===== src/rtl/mem_wb_stage.sv =====
// MEM/WB stage: ALU write-back, word load/store on a local data memory, and beq resolution.
// Loads run IDLE -> RD_ADDR -> RD_DATA -> IDLE and hold off EX with ex_ready low while in flight.
module mem_wb_stage #(
    parameter int ADDR_W = 6,
    parameter int DATA_W = 32
) (
    input  logic              clk,
    input  logic              rst,
    input  logic              enable,
    input  logic              ex_valid,
    output logic              ex_ready,
    input  logic [DATA_W-1:0] ex_result,
    input  logic              ex_cout,
    input  logic              ex_zero,
    input  logic [DATA_W-1:0] ex_store_data,
    input  logic              ex_mem_read,
    input  logic              ex_mem_write,
    input  logic              ex_branch,
    input  logic [4:0]        ex_rd,
    input  logic              ex_reg_write,
    output logic              wb_valid,
    output logic [DATA_W-1:0] wb_data,
    output logic [4:0]        wb_rd,
    output logic              wb_reg_write,
    output logic              wb_cout,
    output logic              branch_taken,
    output logic              fault
);

    localparam logic [1:0] ST_IDLE    = 2'd0;
    localparam logic [1:0] ST_RD_ADDR = 2'd1;
    localparam logic [1:0] ST_RD_DATA = 2'd2;

    logic [DATA_W-1:0] mem [0:(1<<ADDR_W)-1];

    logic [1:0]        state_q, state_d;
    logic [ADDR_W-1:0] addr_q, addr_d;
    logic [4:0]        ld_rd_q, ld_rd_d;
    logic              ld_rw_q, ld_rw_d;
    logic [DATA_W-1:0] rdata_q, rdata_d;
    logic              wb_valid_q, wb_valid_d;
    logic [DATA_W-1:0] wb_data_q, wb_data_d;
    logic [4:0]        wb_rd_q, wb_rd_d;
    logic              wb_reg_write_q, wb_reg_write_d;
    logic              wb_cout_q, wb_cout_d;
    logic              branch_taken_q, branch_taken_d;
    logic              fault_q, fault_d;

    logic              xfer;
    logic              bad_op;
    logic              mem_we;
    logic [ADDR_W-1:0] idx;

    assign ex_ready = (state_q == ST_IDLE);
    assign xfer     = ex_valid & ex_ready & enable;
    assign idx      = ex_result[ADDR_W+1:2];
    // Misaligned word access or a read/write conflict is rejected without touching memory.
    assign bad_op   = ((ex_mem_read | ex_mem_write) & (ex_result[1:0] != 2'b00))
                    | (ex_mem_read & ex_mem_write);

    always_comb begin
        state_d        = state_q;
        addr_d         = addr_q;
        ld_rd_d        = ld_rd_q;
        ld_rw_d        = ld_rw_q;
        rdata_d        = rdata_q;
        wb_valid_d     = wb_valid_q;
        wb_data_d      = wb_data_q;
        wb_rd_d        = wb_rd_q;
        wb_reg_write_d = wb_reg_write_q;
        wb_cout_d      = wb_cout_q;
        branch_taken_d = branch_taken_q;
        fault_d        = fault_q;
        mem_we         = 1'b0;
        if (enable) begin
            wb_valid_d     = 1'b0;
            branch_taken_d = 1'b0;
            case (state_q)
                ST_IDLE: begin
                    if (xfer) begin
                        if (bad_op) begin
                            fault_d        = 1'b1;
                            wb_valid_d     = 1'b1;
                            wb_data_d      = ex_result;
                            wb_rd_d        = ex_rd;
                            wb_reg_write_d = 1'b0;
                            wb_cout_d      = 1'b0;
                        end else if (ex_mem_read) begin
                            addr_d  = idx;
                            ld_rd_d = ex_rd;
                            ld_rw_d = ex_reg_write;
                            state_d = ST_RD_ADDR;
                        end else begin
                            wb_valid_d     = 1'b1;
                            wb_data_d      = ex_result;
                            wb_rd_d        = ex_rd;
                            wb_cout_d      = ex_cout;
                            wb_reg_write_d = ex_reg_write & ~ex_mem_write & ~ex_branch;
                            branch_taken_d = ex_branch & ex_zero;
                            mem_we         = ex_mem_write;
                        end
                    end
                end
                ST_RD_ADDR: begin
                    rdata_d = mem[addr_q];
                    state_d = ST_RD_DATA;
                end
                ST_RD_DATA: begin
                    wb_valid_d     = 1'b1;
                    wb_data_d      = rdata_q;
                    wb_rd_d        = ld_rd_q;
                    wb_reg_write_d = ld_rw_q;
                    wb_cout_d      = 1'b0;
                    state_d        = ST_IDLE;
                end
                default: state_d = ST_IDLE;
            endcase
        end
    end

    always_ff @(posedge clk or posedge rst) begin
        if (rst) begin
            state_q        <= ST_IDLE;
            addr_q         <= '0;
            ld_rd_q        <= '0;
            ld_rw_q        <= 1'b0;
            rdata_q        <= '0;
            wb_valid_q     <= 1'b0;
            wb_data_q      <= '0;
            wb_rd_q        <= '0;
            wb_reg_write_q <= 1'b0;
            wb_cout_q      <= 1'b0;
            branch_taken_q <= 1'b0;
            fault_q        <= 1'b0;
        end else begin
            state_q        <= state_d;
            addr_q         <= addr_d;
            ld_rd_q        <= ld_rd_d;
            ld_rw_q        <= ld_rw_d;
            rdata_q        <= rdata_d;
            wb_valid_q     <= wb_valid_d;
            wb_data_q      <= wb_data_d;
            wb_rd_q        <= wb_rd_d;
            wb_reg_write_q <= wb_reg_write_d;
            wb_cout_q      <= wb_cout_d;
            branch_taken_q <= branch_taken_d;
            fault_q        <= fault_d;
        end
    end

    // Data memory is deliberately not reset.
    always_ff @(posedge clk) begin
        if (mem_we) begin
            mem[idx] <= ex_store_data;
        end
    end

    assign wb_valid     = wb_valid_q;
    assign wb_data      = wb_data_q;
    assign wb_rd        = wb_rd_q;
    assign wb_reg_write = wb_reg_write_q;
    assign wb_cout      = wb_cout_q;
    assign branch_taken = branch_taken_q;
    assign fault        = fault_q;

endmodule


===== config.mk =====
export PLATFORM = ihp-sg13g2
export DESIGN_NAME = mem_wb_stage
export DESIGN_NICKNAME = d
export VERILOG_FILES = /design/src/rtl/mem_wb_stage.sv
export SDC_FILE = /design/constraint.sdc
export NUM_CORES = 2
export LEC_CHECK = 0
export BUFFER_PORTS_ARGS = -buffer_cell sg13g2_buf_4
export CORE_MARGIN = 20
export CORE_UTILIZATION = 38
export DETAILED_ROUTE_END_ITERATION = 8
export PLACE_DENSITY = 0.59
export SYNTH_ARGS = -nofsm -noshare
export SYNTH_HDL_FRONTEND = slang
export SYNTH_SLANG_ARGS = --single-unit

===== constraint.sdc =====
create_clock -name clk -period 1.9 [get_ports clk]
set_clock_uncertainty 0.1 [all_clocks]
set_input_delay 0.095 -clock clk [delete_from_list [all_inputs] [get_ports clk]]
set_output_delay 0.095 -clock clk [all_outputs]
set_load 0.01 [all_outputs]

# Word level (Yosys, flattened, before mapping)
# Memories as Yosys holds them, arrays and structs flattened. A register that Yosys moved wholly into a read port is not among the register bits.
# Index checks and enable logic that the tools add are counted.
# classes
eq_ne,6
shift,0
addsub,0
multipliers,0
n_mux,35
bitwise_logic,12
n_div,0
n_reduce_logical,8
n_lt_le_gt_ge,0
# ops
op,count
32-bit 2-to-1 mux,3
32-bit one-hot mux with 2 select lines,1
1-bit 2-to-1 mux,20
5-bit 2-to-1 mux,3
4-bit AND reduction,3
5-bit one-hot mux with 2 select lines,1
1-bit AND,7
2-bit 2-to-1 mux,3
1-bit one-hot mux with 2 select lines,3
5-bit AND reduction,1
2-bit by 1-bit != test with 1-bit output (second input constant),2
2-bit one-hot mux with 2 select lines,1
2-bit nonzero test,2
3-bit by 2-bit != test with 1-bit output (second input constant),1
1-bit NOT,3
2-bit by 1-bit equality test with 1-bit output (second input constant),1
2-bit equality test (second input constant),1
2-bit zero test,1
2-bit != test (second input constant),1
1-bit bitwise OR,2
2-bit AND reduction,1
# word_totals
ram_bits,2048
romBits,0
latchBits,0
memories,1
ff_bits,56
elab_cells,73
in_bits,79
# mem_list
memory,words,word_bits,read_ports,rd_clocked_by_memory_dff,wr,line,source
mem,64,32,1,1,1,34,logic [DATA_W-1:0] mem [0:(1<<ADDR_W)-1];

# Depth between registers and ports, before layout
# logic_depth
depth_word,9
ltp_mapped,11
depth_no_buf,6

# Worst setup path after synthesis
# Ideal clock, no wire load.
# synth_path
path_type,register to register
startpoint,register state_q[0]
endpoint,memory mem[51][10]
slack_ps,353
path_stages_with_launch,12
arrival_time_ps,1329
period_less_slack_ps,1547
path_cell_list,dfrbpq_1 > buf_16 > nor2_2 > nand3_1 > buf_4 > nor4_2 > and3_2 > buf_16 > nand2_2 > buf_8 > buf_16 > mux2_1
# synth_between
elab_chain_cells,8
# synth_rtl
element,line,source
from (decl),36,"logic [1:0] state_q, state_d;"
from (signal assigned),136,state_q <= state_d;
2-bit zero test (*),54,assign ex_ready = (state_q == ST_IDLE);
named net ex_ready,11,"output logic ex_ready,"
1-bit AND (2 in series),55,assign xfer = ex_valid & ex_ready & enable;
1-bit 2-to-1 mux,80,if (xfer) begin
1-bit 2-to-1 mux (*),78,case (state_q)
1-bit 2-to-1 mux (*),75,if (enable) begin
1-bit 2-to-1 mux (*),153,if (mem_we) begin
1-bit 2-to-1 mux (implied by the code) (*),154,mem[idx] <= ex_store_data;
to (decl),34,
# The timed path passes the listed nets; every way through them passes the cells marked *.

==> metrics.txt <==
status=complete, but fails checks; violated checks=fanout limit, setup timing; largest area contributor in the netlist=dfrbpq_1; DRC violations left=0; Synth area leaders=dfrbpq_1, mux2_1, mux4_1; Critical Path End Type=register; max-fanout violation count=2; synthesized flop and latch total=2,136; cell area after synthesis=182,000 um^2; VDD IR max=19.3 mV; cell chosen for the clock root=buf_16; sequential area share after synthesis=57.4%; Hold WS=0.167 ns; Die Y=732 um; initial core utilization=38.3%; total power=120,000 uW; mux cell area share after synthesis=32.3%; Syn Area/Cell=28.3 um^2; Main synth FF type=dfrbpq_1; clock buffer depth=4; DIE WIDTH=732 um; Worst Hold Class=in2reg; largest net degree at the start of global routing=17; Synth Instances=6,430; Final #Nets=9,844; unrepaired setup endpoints after global routing=yes; Tap Cells=0; Placer Congestion=0.499; I/O Buffers=121; Worst Setup Path Type=reg2reg; Vias=60,175; ANT nets after route=0; CTS clk-pin slew, worst paths=0.03 ns; Arrival @ worst endpoint=2.21 ns; Highest Clock Rate=507 MHz; total core area=476,000 um^2; Sink Count=2,136; vias in the first global route=66,208; fillers=25,070; XOR/XNOR share of the synthesized area=0%; most frequent cell after synthesis=dfrbpq_1; Num CTS Buffers=348; vias per inst=6.14; Compound-Gate Fraction of Synth Area=1.82%; TNS Setup=-0.0755 ns; total leakage power=17.3 uW; Worst Path Required=2.14 ns; drt wl/cell=45.0 um; Tcrit/Tclk final=104%; worst slew pin tran=0.498 ns; Final Non-Filler Cells=9,801; PD cells=520 nW/um^2; yosys warns=1; first-pass iteration count of the detailed router=5; Area Growth Syn to Fin=26.4%; WL final=442 mm; Fin. Hold Viols=0; CTS tree=built; share of cells above drive strength 1=14.4%; Yosys cell types=35; drt first-iter violations=2,811; Pins Over Slew Limit=0; Max Cap Viol=0; Die Area=536,000 um^2; Final WS setup=-0.0712 ns; Boundary Pins=122; FP Rows=182; final setup fails=4; first-pass GRT wire length=613 mm; later-pin clock latency in the skew report=0.47 ns; simple-gate portion of the synthesized area=2.55%; initial antenna violation count=9; CP startpoint kind=register; H-tree Lvls=6; GRT Overall Usage=10.3%; relative max-transition margin=80.1%; fin crit period=1.97 ns; dpl hpwl=338 mm; list of most frequent post-synthesis cells=dfrbpq_1, mux2_1, mux4_1; CP Max Fanout=7; largest family of logic cells by synthesized area=multiplexers; Yosys top cell area share=57.4%; Remaining Overflow, GRT=0; dpl cells=9,226
-- flip-flops by register name, summed over array words and instances, names as in the netlist, 2 cells and up --
name,count
addr_q,6
ld_rd_q,5
mem,2048
rdata_q,32
state_q,2
wb_data,32
wb_rd,5
-- path summary, 6_finish.rpt --
path	start	slack, ns	to	cells after the start
worst max-delay path	addr_q[5]	-0.07	rdata_q[31]	8
worst min-delay path	ex_result[3]	0.17	addr_q[1]	4
worst max register to register	addr_q[5]	-0.07	rdata_q[31]	8
worst min register to register	wb_data[15]	0.19	wb_data[15]	2
max in group asynchronous	rst	0.78	wb_data[25]	6
min in group asynchronous	rst	0.50	addr_q[1]	4
-- layout make-up --
type,instances,area [um^2],share of cell area [%]
inverter,15,90.7,0.0394
antenna,5,27.2,0.0118
multi-input combinational,3509,66900,29.0
tie,2048,14900,6.45
clock buffer,381,17300,7.50
sequential,2136,105000,45.4
timing repair buffer,1707,26500,11.5
-- worst max-delay path: stages (launching register included) --
cell	delay [ns]
dfrbpq_2	0.29
buf_2	0.22
buf_1	0.26
buf_1	0.20
nand2b_1	0.09
o21ai_1	0.05
a21oi_1	0.18
o21ai_1	0.35
nand2_1	0.10
-- kinds of logic after synthesis --
family,after synthesis
multiplexers,2646
flip-flops,2136
buffers and inverters,784
other,1
AO/OA/AOI/OAI,329
AND/OR/NAND/NOR,534
-- repair_timing --
item,CTS,global route
pin swaps,16,42
hold buffers,132,2
setup buffers,29,34
setup endpoints to repair,722,1141
hold endpoints to repair,1434,2
gates resized for setup,51,125
-- cells in the final DEF, fill, tap and decap left out, drive strengths merged --
master,netlist,routed
dfrbpq,2136,2136
dlygate4sd2,0,1
mux4,540,540
nand3b,6,6
and3,3,3
nand3,51,51
nand4,8,8
or3,1,1
a21oi,52,52
and2,47,47
nand2,165,165
buf,769,1954
nor2b,12,12
dlygate4sd3,0,133
a21o,1,1
nor4,10,10
nor2,94,94
a221oi,40,40
or2,20,20
o21ai,179,179
mux2,2106,2106
or4,1,1
inv,15,15
tiehi,1,2048
nor3,24,24
nand2b,92,92
antennanp,0,5
a22oi,57,57
-- per-stage QoR --
step                utilization (%)  area [um^2]  worst slack (ns)
floorplan                         -       197000             0.353
CTS                            48.0       229000           -0.0557
global route                   48.4       230000            -0.170
detailed placement             43.9       209000            -0.395
global placement               43.9       209000            -0.365
finish                         48.4       230000           -0.0712
-- routing by layer --
layer	vias up	share of wire, %	global-route usage, %	routed length (um)
Metal1	30547	-	-	-
Metal2	28897	49	22.8	218000
Metal3	709	49	18.6	217000
Metal4	22	1.4	0.104	6140
Metal5	-	0.15	0.0506	650
-- power breakdown --
| part | internal [uW] | switching (uW) |
|---|---|---|
| Combinational | 7660 | 6120 |
| Sequential | 61900 | 426 |
| Clock | 29200 | 14600 |
| Total | 98700 | 21100 |
Note: power is estimated with default switching activity, not from simulation.
